[config.mk]
export PLATFORM = asap7
export DESIGN_NAME = fme_sad_best_select
export DESIGN_NICKNAME = d
export VERILOG_FILES = /design/src/rtl/fme_pkg.sv /design/src/rtl/fme_absdiff_lane.sv /design/src/rtl/fme_sad_best_select.sv
export SDC_FILE = /design/constraint.sdc
export NUM_CORES = 1
export LEC_CHECK = 0
export BUFFER_PORTS_ARGS = -buffer_cell BUFx2_ASAP7_75t_R
export CORE_UTILIZATION = 50
export CORNER = TC
export CTS_BUF_LIST = BUFx4_ASAP7_75t_R
export DETAILED_ROUTE_END_ITERATION = 8
export PLACE_DENSITY_LB_ADDON = 0.08
export SLEW_MARGIN = 20
export SYNTH_ARGS = -nofsm -noshare
export SYNTH_HDL_FRONTEND = slang
export SYNTH_SLANG_ARGS = --single-unit
export TNS_END_PERCENT = 5
[constraint.sdc]
# times in ps, capacitances in fF
create_clock -name clk -period 3060 [get_ports clk]
set_input_delay 306 -clock clk [delete_from_list [all_inputs] [get_ports clk]]
set_output_delay 306 -clock clk [all_outputs]
set_load 3 [all_outputs]
[src/rtl/fme_pkg.sv]
// Shared types and helpers for the FME SAD / best-candidate datapath.
// Lane count, width derivation and flat-bus lane slicing.
package fme_pkg;

    localparam int LANES = 16;

    function automatic int clog2(input int v);
        int r;
        r = 0;
        for (int i = 0; i < 31; i++) begin
            if ((1 << i) < v) begin
                r = i + 1;
            end
        end
        return r;
    endfunction

    // Row sum of LANES abs diffs needs 4 extra bits, ROWS adds clog2(ROWS).
    function automatic int sad_width(input int dw, input int rows);
        return dw + 2 + 4 + clog2(rows);
    endfunction

    function automatic int lane_lsb(input int k, input int w);
        return k * w;
    endfunction

endpackage

[src/rtl/fme_absdiff_lane.sv]
// One lane: signed candidate minus zero-extended original, then magnitude.
// |d| never exceeds 767, so the magnitude fits DATA_WIDTH+2 bits.
module fme_absdiff_lane
    import fme_pkg::*;
#(
    parameter int DATA_WIDTH = 8
) (
    input  logic [DATA_WIDTH+1:0] i_cand,
    input  logic [DATA_WIDTH-1:0] i_orig,
    output logic [DATA_WIDTH+1:0] o_abs
);

    logic [DATA_WIDTH+2:0] w_diff;

    assign w_diff = {i_cand[DATA_WIDTH+1], i_cand} - {3'b000, i_orig};

    // Low bits of -d equal ~d+1 truncated; the magnitude fits, so no MSB needed.
    assign o_abs = w_diff[DATA_WIDTH+2]
                 ? (~w_diff[DATA_WIDTH+1:0] + {{(DATA_WIDTH+1){1'b0}}, 1'b1})
                 : w_diff[DATA_WIDTH+1:0];

endmodule

[src/rtl/fme_sad_best_select.sv]
// Pipelined row SAD, per-candidate accumulation and minimum-SAD tracking
// over one search; reports the winning candidate id.
module fme_sad_best_select
    import fme_pkg::*;
#(
    parameter int DATA_WIDTH = 8,
    parameter int ROWS       = 16,
    parameter int ID_W       = 4,
    localparam int SAD_W     = sad_width(DATA_WIDTH, ROWS)
) (
    input  logic                            clk,
    input  logic                            rst,
    input  logic                            in_valid,
    input  logic                            in_first,
    input  logic                            in_last,
    input  logic                            in_last_cand,
    input  logic [ID_W-1:0]                 cand_id,
    input  logic [LANES*(DATA_WIDTH+2)-1:0] cand_flat,
    input  logic [LANES*DATA_WIDTH-1:0]     orig_flat,
    output logic                            sad_valid,
    output logic [SAD_W-1:0]                sad_out,
    output logic [ID_W-1:0]                 sad_id,
    output logic                            best_valid,
    output logic [SAD_W-1:0]                best_sad,
    output logic [ID_W-1:0]                 best_id,
    output logic                            row_err
);

    localparam int CW    = DATA_WIDTH + 2;
    localparam int PW    = DATA_WIDTH + 4;
    localparam int RW    = DATA_WIDTH + 6;
    localparam int CNT_W = clog2(ROWS) + 2;

    logic [CW-1:0]    w_abs [LANES];
    logic [CW-1:0]    r_s1_abs [LANES];
    logic             r_s1_valid, r_s1_first, r_s1_last, r_s1_lc;
    logic [ID_W-1:0]  r_s1_id;
    logic [PW-1:0]    r_s2_part [4];
    logic             r_s2_valid, r_s2_first, r_s2_last, r_s2_lc;
    logic [ID_W-1:0]  r_s2_id;
    logic [RW-1:0]    w_rowsum;
    logic [SAD_W-1:0] w_acc_next, r_acc;
    logic [CNT_W-1:0] w_cnt_now, r_cnt;
    logic             r_row_err;
    logic             r_sad_valid, r_sad_lc;
    logic [SAD_W-1:0] r_sad_out;
    logic [ID_W-1:0]  r_sad_id;
    logic             w_best_win;
    logic [SAD_W-1:0] r_best_sad, r_bs;
    logic [ID_W-1:0]  r_best_id, r_bi;
    logic             r_bv;

    for (genvar k = 0; k < LANES; k++) begin : g_lane
        fme_absdiff_lane #(.DATA_WIDTH(DATA_WIDTH)) u_lane (
            .i_cand (cand_flat[lane_lsb(k, CW) +: CW]),
            .i_orig (orig_flat[lane_lsb(k, DATA_WIDTH) +: DATA_WIDTH]),
            .o_abs  (w_abs[k])
        );
    end

    always_comb begin
        w_rowsum   = RW'(r_s2_part[0]) + RW'(r_s2_part[1])
                   + RW'(r_s2_part[2]) + RW'(r_s2_part[3]);
        w_acc_next = (r_s2_first ? '0 : r_acc) + SAD_W'(w_rowsum);
        w_cnt_now  = in_first ? CNT_W'(1) : r_cnt + CNT_W'(1);
        w_best_win = r_sad_out < r_best_sad;
    end

    always_ff @(posedge clk or posedge rst) begin
        if (rst) begin
            r_s1_valid <= 1'b0;
            r_s1_first <= 1'b0;
            r_s1_last  <= 1'b0;
            r_s1_lc    <= 1'b0;
            r_s1_id    <= '0;
            r_s2_valid <= 1'b0;
            r_s2_first <= 1'b0;
            r_s2_last  <= 1'b0;
            r_s2_lc    <= 1'b0;
            r_s2_id    <= '0;
            for (int k = 0; k < LANES; k++) r_s1_abs[k] <= '0;
            for (int p = 0; p < 4; p++) r_s2_part[p] <= '0;
        end else begin
            r_s1_valid <= in_valid;
            if (in_valid) begin
                r_s1_first <= in_first;
                r_s1_last  <= in_last;
                r_s1_lc    <= in_last_cand;
                r_s1_id    <= cand_id;
                for (int k = 0; k < LANES; k++) r_s1_abs[k] <= w_abs[k];
            end
            r_s2_valid <= r_s1_valid;
            if (r_s1_valid) begin
                r_s2_first <= r_s1_first;
                r_s2_last  <= r_s1_last;
                r_s2_lc    <= r_s1_lc;
                r_s2_id    <= r_s1_id;
                for (int p = 0; p < 4; p++) begin
                    r_s2_part[p] <= PW'(r_s1_abs[4*p])   + PW'(r_s1_abs[4*p+1])
                                  + PW'(r_s1_abs[4*p+2]) + PW'(r_s1_abs[4*p+3]);
                end
            end
        end
    end

    // The accumulator is cleared after a last row so a stray non-first row starts from 0.
    always_ff @(posedge clk or posedge rst) begin
        if (rst) begin
            r_acc       <= '0;
            r_sad_valid <= 1'b0;
            r_sad_out   <= '0;
            r_sad_id    <= '0;
            r_sad_lc    <= 1'b0;
        end else begin
            r_sad_valid <= r_s2_valid && r_s2_last;
            if (r_s2_valid) begin
                r_acc <= r_s2_last ? '0 : w_acc_next;
                if (r_s2_last) begin
                    r_sad_out <= w_acc_next;
                    r_sad_id  <= r_s2_id;
                    r_sad_lc  <= r_s2_lc;
                end
            end
        end
    end

    always_ff @(posedge clk or posedge rst) begin
        if (rst) begin
            r_cnt     <= '0;
            r_row_err <= 1'b0;
        end else if (in_valid) begin
            if (in_last) begin
                r_cnt <= '0;
                if (w_cnt_now != CNT_W'(ROWS)) r_row_err <= 1'b1;
            end else begin
                r_cnt <= w_cnt_now;
            end
        end
    end

    // Strict compare keeps the earlier candidate on ties.
    always_ff @(posedge clk or posedge rst) begin
        if (rst) begin
            r_best_sad <= '1;
            r_best_id  <= '0;
            r_bv       <= 1'b0;
            r_bs       <= '0;
            r_bi       <= '0;
        end else begin
            r_bv <= 1'b0;
            if (r_sad_valid) begin
                if (r_sad_lc) begin
                    r_bv       <= 1'b1;
                    r_bs       <= w_best_win ? r_sad_out : r_best_sad;
                    r_bi       <= w_best_win ? r_sad_id : r_best_id;
                    r_best_sad <= '1;
                    r_best_id  <= '0;
                end else if (w_best_win) begin
                    r_best_sad <= r_sad_out;
                    r_best_id  <= r_sad_id;
                end
            end
        end
    end

    assign sad_valid  = r_sad_valid;
    assign sad_out    = r_sad_out;
    assign sad_id     = r_sad_id;
    assign best_valid = r_bv;
    assign best_sad   = r_bs;
    assign best_id    = r_bi;
    assign row_err    = r_row_err;

endmodule

==> summary.md, run 1 <==
| Metric | Value |
|---|---|
| Clock tree buffer depth | 3 |
| GP Congestion | between 0.5 and 0.6 |
| M3 wire len | ~3.6 mm |
| FMAX | between 1000 and 1500 MHz |
| CTS buffer count | between 50 and 60 |
| Worst-margin pin slew | about 270 ps |
| Flop-to-flop setup slack | 2380 ps |
| Crit Path Max Fanout | 70 |
| CTS tree | done |
| CTS Sinks | roughly 320 |
| WL M2 | between 3 and 4 mm |
| Core ar. | just under 800 um2 |
| Commonest non-fill, non-tap cell in the layout | INVx1 |
| Syn_area_per_cell | roughly 0.13 um2 |
| Worst rel slew slack | 16.6% |
| GRT overflow | 0 |
| Total GRT Usage | about a tenth |
| Clock root buffer | BUFx4 |
| Critical path's most frequent cell | BUFx6f |
| Fraction of registers with async set/reset | 100% |
| Initial drt markers | 584 |
| Post-DRT Antenna Nets | 0 |
| Leakage power | approximately 0.29 uW |
| Dpl hpwl | 6.15 mm |
| Largest net degree at the start of global routing | 102 |
| Startpoint Class | input port |
| Most used DFF post-synth | DFFASRHQNx1 |
| Drt first pass iters | 4 |
| Vert. Die Dim | about 30 um |
| Vias | about 27k |
| Resized cells post-CTS | 0 |
| Min Tclk post-route | about 680 ps |
| Final Cycle Share | 22.3% |
| Vias in the first global route | around 26k |
| Synthesis-to-layout area growth | 12.4% |
| Hold-fix buffers, CTS | 0 |
| Final Hold Viols | 0 |
| Cell count after synthesis | between 3k and 4k |
| Detailed-route DRC error count | 0 |
| Power per Cell Area | about 2400 nW/um2 |
| Setup violators final | 0 |
| I/O Pins | 345 |
| Initial Util | 50.5% |
| CP Capture Point | r_cnt[3] |
| Count of final max-slew check failures | 0 |
| Sequential fraction of the synthesis area | a little under a third |
| Maxcap violations | 0 |
| Port-buffer cells | 344 |
| Synth warn | 1 |
| Reg clk slew, reported paths | ~17 ps |
| Netlist cell types | 48 |
| Fin util | ~57% |
| DIE AREA | between 900 and 1000 um2 |
| Crit end category | flop |
| Crit Reg-Reg Endpoint | sad_out[17] |
| First-pass GRT wire length | around 13 mm |
| Skew-Pair Late Insertion Delay | roughly 100 ps |
| Data arrival time of the worst path | ~770 ps |
| Share of layout cells above drive strength 1 | between 30 and 40% |
| Post-CTS Setup Repair Bufs | 0 |
| Worst Hold Class | flop to flop |
| Commonest cells after routing, fill and taps aside | 599 x INVx1, 343 x BUFx2, 318 x DFFASRHQNx1, 318 x TIEHIx1, 247 x XNOR2x2 |
| H-tree levels | 2 |
| Maximum vdd drop | 1.81 mV |
| WHS Path Cells | 1 |
| Slowest stage delay, CP | 104 ps |
| Per-cell routed wire length | about 1.9 um |
| R2R Path Start | r_s2_part[13] |
| Post-route setup TNS | 0 ps |
| Final Skew | 7.44 ps |
| Total power | between 1000 and 1500 uW |
| Critical Path Start | in_valid |
| WL M4 | roughly 650 um |
| Rows | 104 |
| CP Data Required Time | 3141 ps |
| Die width | just over 30 um |
| Status | finished clean |
| Seq cells post-synth | about 320 |
| Antenna fix cells | 0 |
| Vias/cell | between 6 and 7 |
| Post-Syn Area | 401 um2 |
| Final wirelength | 7.62 mm |
| RSZ-0062 raised after global routing | false |
| Critical path type | input port to flop |
| Max stage delay cell, worst path | INVx4 |
| CP Cell Sequence | BUFx6f, INVx4, BUFx6f, OR3x1, OR2x2, XOR2x2, OA21x2 |
| R2r worst-path depth | 16 |
| Layout Nets | 4,123 |
## routing by layer
layer	share of wire, %	vias up	GRT usage (%)
M2	40	15226	24.2
M4	8.5	262	2.58
M1	-	10267	-
M6	0	0	0
M7	0	-	0
M5	3.6	0	2.47
M3	48	1200	19.9
## how the worst min path moves through the flow
| stage | start | end | slack (ps) |
|---|---|---|---|
| 2_1_floorplan | r_s1_abs[159] | r_s1_abs[159] | 54 |
| 3_3_place_gp | sad_id[0] | r_best_id[0] | 56 |
| 3_5_place_dp | sad_id[1] | r_best_id[1] | 56 |
| 4_1_cts | sad_id[0] | r_best_id[0] | 53 |
| 5_1_grt | sad_id[0] | r_best_id[0] | 55 |
| 6_report | sad_id[1] | r_best_id[1] | 53 |
## cell usage after synthesis, types with 15 or more instances
cell	count	area (um2)
AND2x2	135	11.8
AND3x1	66	5.77
AO21x1	192	16.8
AO221x1	24	3.50
AO22x1	37	4.86
AO31x2	15	3.50
AOI21x1	34	3.97
BUFx2	85	6.20
DFFASRHQNx1	318	121
FAx1	164	33.5
INVx1	602	26.3
MAJx2	152	19.9
NAND2x1	201	17.6
NAND3x1	22	3.53
NOR2x1	117	10.2
OA211x2	54	6.30
OA21x2	151	15.4
OAI21x1	56	6.53
OAI22x1	26	3.79
OR2x2	58	5.07
OR3x1	65	5.69
OR4x1	15	1.53
XNOR2x2	247	39.6
XOR2x2	106	17.0
## cell families after synthesis
family	share of synthesized area [%]
other	0.0109
AOI/OAI and AO/OA	17.9
buffers and inverters	8.64
adders and majority gates	13.3
and+or+nand+nor	15.7
xor gates and xnor gates	14.3
DFF	30.1
## cell type report
| type | count | area (um2) |
|---|---|---|
| clock buffer | 77 | 7.86 |
| clock inverter | 19 | 1.12 |
| fill | 4408 | 343 |
| inverter | 611 | 27.0 |
| multi-input combinational | 1999 | 246 |
| sequential | 318 | 121 |
| tap | 261 | 7.61 |
| tie | 318 | 13.9 |
| timing repair buffer | 356 | 26.8 |
## flip-flops by register name, indices dropped and copies added (netlist names), 4 cells and up
| signal | flops |
|---|---|
| r_s2_part | 48 |
| r_best_sad | 18 |
| best_id | 4 |
| sad_out | 18 |
| r_cnt | 6 |
| best_sad | 18 |
| r_s1_id | 4 |
| sad_id | 4 |
| r_s2_id | 4 |
| r_s1_abs | 160 |
| r_best_id | 4 |
| r_acc | 18 |
## power breakdown
part,total (uW),switching (uW),internal (uW)
Clock,92.0,46.1,45.9
Sequential,188,26.0,162
Combinational,814,385,429
Total,1090,457,637
## worst max-delay path, delay by kind of cell
| family | cells | cell delay, ps |
|---|---|---|
| buffers and inverters | 3 | 190 |
| and+or+nand+nor | 2 | 94 |
| xor gates and xnor gates | 1 | 33 |
| AOI/OAI and AO/OA | 1 | 21 |
## through the flow
stage,cell area [um2],cells,hold WS (ps),worst slack (ps)
2_1_floorplan,415,3345,54.0,1519
3_3_place_gp,441,3862,56.1,2306
3_5_place_dp,441,3862,56.5,2300
4_1_cts,450,3958,52.9,2377
5_1_grt,450,3959,54.7,2351
6_report,450,3959,53.2,2376
Power figures use the tool's default switching activity.
==> inputs of run 2 (changes only) <==
==> constraint.sdc (replaced) <==
# times in ps, capacitances in fF
create_clock -name clk -period 570 [get_ports clk]
set_input_delay 57 -clock clk [delete_from_list [all_inputs] [get_ports clk]]
set_output_delay 57 -clock clk [all_outputs]
set_load 3 [all_outputs]
==> run 2 against run 1 <==
- the flow now finishes with violations (setup timing)
- clock power grew to 5.4 times the previous value
- die area did not move
- non-clock buffer count is 135 higher
- largest power group unchanged
==> summary.md, run 2 (synthesized netlist as in run 1, its figures left out) <==
| Metric | Value |
|---|---|
| Final Skew | 9.19 ps (was 7.44 ps) |
| Total GRT Usage | 10.2% (was 10.0%) |
| Largest regs | r_s1_abs x160, r_s2_part x48 (unchanged) |
| Startpoint Class | flop (was input port) |
| Leakage power | 0.299 uW (was 0.286 uW) |
| Clock tree buffer depth | 3 (unchanged) |
| CTS tree | done (unchanged) |
| FMAX | between 1500 and 2000 MHz |
| Power per Cell Area | 13,300 nW/um2 (was 2430 nW/um2) |
| Flop-to-flop setup slack | -22 ps (was 2380 ps) |
| Critical path type | flop to flop (was input port to flop) |
| Share of layout cells above drive strength 1 | 40.3% (was 37.9%) |
| Slowest stage delay, CP | 61 ps (was 104 ps) |
| Per-cell routed wire length | 1.89 um (was 1.92 um) |
| RSZ-0062 raised after global routing | true (was false) |
| Clock root buffer | BUFx4 (unchanged) |
| Total power | 6120 uW (was 1090 uW) |
| Post-DRT Antenna Nets | 0 (unchanged) |
| Die width | 30.3 um (unchanged) |
| WHS | 10.5 ps (was 53.2 ps) |
| Max stage delay cell, worst path | FAx1 (was INVx4) |
| Maxcap violations | 0 (unchanged) |
| Skew-Pair Late Insertion Delay | 106 ps (was 104 ps) |
| Data arrival time of the worst path | 676 ps (was 765 ps) |
| First-pass GRT wire length | 12.7 mm (was 12.6 mm) |
| Internal power | 3600 uW (was 637 uW) |
| Combinational power share | 75.4% (was 74.4%) |
| Largest register FFs | 160 (unchanged) |
| Vias | 27.6k (was 27.0k) |
| Final wirelength | 7.72 mm (was 7.62 mm) |
| Footprint of the multi-input gates | 246 um2 (about the same) |
| Maximum vdd drop | 12.4 mV (was 1.81 mV) |
| Fin cells | 4,093 (was 3,959) |
| Sequential cell area | 121 um2 (unchanged) |
| CTS buffer count | 57 (unchanged) |
| Layout Nets | 4,258 (was 4,123) |
| Largest register by flop count | r_s1_abs (unchanged) |
| GRT overflow | 0 (unchanged) |
| Crit end category | flop (unchanged) |
| Share of total power in the clock network | 8.1% (was 8.4%) |
| Crit Path Max Fanout | 7 (was 70) |
| Dpl hpwl | 6.26 mm (was 6.15 mm) |
| Final Cycle Share | 104% |
| Detailed-route DRC error count | 0 (unchanged) |
| Vert. Die Dim | 30.3 um (unchanged) |
| CP Cell Sequence | INVx2, FAx1, INVx1, FAx1, BUFx3, FAx1, AND2x2, FAx1, MAJx2, MAJx2, MAJx2, MAJx2, OA21x2, OAI21x1, AO32x2, NAND3x1, AO32x1 (was BUFx6f, INVx4, BUFx6f, OR3x1, OR2x2, XOR2x2, OA21x2) |
| GP Congestion | 0.579 (was 0.578) |
| Worst Hold Class | input port to flop (was flop to flop) |
| Min Tclk post-route | about 590 ps |
| Port-buffer cells | 344 (unchanged) |
| Largest net degree at the start of global routing | 129 (was 102) |
| Antenna fix cells | 0 (unchanged) |
| Drt first pass iters | 4 (unchanged) |
| Net Switching | 2520 uW (was 457 uW) |
| Worst-margin pin slew | 214 ps (was 267 ps) |
| DIE AREA | 919 um2 (unchanged) |
| Core ar. | 793 um2 (unchanged) |
| Count of final max-slew check failures | 0 (unchanged) |
| Initial Util | 50.5% (unchanged) |
| Final Hold Viols | 0 (unchanged) |
| Placed Area | 445 um2 (was 441 um2) |
| Vias in the first global route | 26.7k (was 26.3k) |
| PnR worst setup slack | -22.2 ps (was 2376 ps) |
| Failing checks | setup timing |
| Fillers | 4,355 (was 4,408) |
| CP Data Required Time | 654 ps (was 3141 ps) |
| Rows | 104 (unchanged) |
| Sequential Power Share | 16.5% (was 17.2%) |
| Switching Share | 41.1% (was 41.8%) |
| Reg clk slew, reported paths | 17 ps (about the same) |
| H-tree levels | 2 (unchanged) |
| Commonest non-fill, non-tap cell in the layout | INVx1 (unchanged) |
| I/O Pins | 345 (unchanged) |
| Fin util | 58.2% (was 56.8%) |
| Setup violators final | 7 (was 0) |
| Fin area | 461 um2 (was 450 um2) |
| Vias/cell | 6.74 (was 6.81) |
| Initial drt markers | 625 (was 584) |
| Status | complete, but fails checks (was finished clean) |
| Commonest cells after routing, fill and taps aside | 593 x INVx1, 431 x BUFx2, 318 x DFFASRHQNx1, 318 x TIEHIx1, 247 x XNOR2x2 (was 599 x INVx1, 343 x BUFx2, 318 x DFFASRHQNx1, 318 x TIEHIx1, 247 x XNOR2x2) |
| Synthesis-to-layout area growth | 15.1% (was 12.4%) |
| Placed cells | 3,907 (was 3,862) |
| CTS Sinks | 318 (unchanged) |
| Worst rel slew slack | 33.1% (was 16.6%) |
run 2: changes by cell type in the layout (fill, tap and decap cells not counted), sizes merged:
cell	previous run	this run
BUF	433	568
INV	630	629
run 2: power groups by stage:
stage | Clock, uW | Combinational, uW | Sequential (uW)
global route | 528 | 4850 | 1020
floorplan | 0 | 3940 | 1000
CTS | 503 | 4640 | 1010
finish | 494 | 4620 | 1010
detailed placement | 0 | 4610 | 1020
global placement | 0 | 4560 | 1020
run 2: final timing paths:
path / depth (start not counted) / to / from
setup / recovery: 17 / sad_out[17] / r_s2_part[13]
hold / removal: 4 / r_s1_abs[140] / cand_flat[10]
setup reg to reg: 17 / sad_out[17] / r_s2_part[13]
hold reg to reg: 1 / r_best_id[2] / sad_id[2]
max in group asynchronous: 7 / r_s1_abs[139] / rst
min in group asynchronous: 5 / r_s1_abs[87] / rst
run 2: area by class of cell:
cell class | instances | share of cell area [%]
Tap cell | 261 | 1.65
Clock buffer | 77 | 1.70
Timing Repair Buffer | 491 | 8.12
Sequential cell | 318 | 26.1
Clock inverter | 18 | 0.240
Tie cell | 318 | 3.02
Inverter | 611 | 5.89
Multi-Input combinational cell | 1999 | 53.2
run 2: layer usage:
metal / GRT usage [%] / up-vias / wire length (um)
M1: - / 10536 / -
M2: 24.4 / 15548 / 3050
M3: 20.7 / 1262 / 3790
M4: 2.44 / 259 / 607
M5: 2.33 / 0 / 269
M6: 0 / 0 / 0
M7: 0 / - / 0
run 2: critical path: cells and delay by family, from the launching register on:
family	cells	cell delay, ps
DFF	1	61
buffers and inverters	3	59
adders and majority gates	8	280
and+or+nand+nor	2	54
AOI/OAI and AO/OA	4	115
run 2: timing repair:
item / in CTS / in global routing
setup endpoints to repair: 10 / 23
pin swaps: 8 / 5
gates resized for setup: 4 / 3
setup buffers: 2 / 0
endpoints found under the hold margin: 144 / 27
hold buffers: 63 / 25
cloned: 0 / 0
run 2: metrics by stage:
step | TNS [ps] | setup WS [ps]
floorplan | -138 | -38.7
global placement | -97.9 | -26.8
detailed placement | -162 | -37.3
CTS | -121 | -23.1
global route | -481 | -45.2
finish | -112 | -22.2
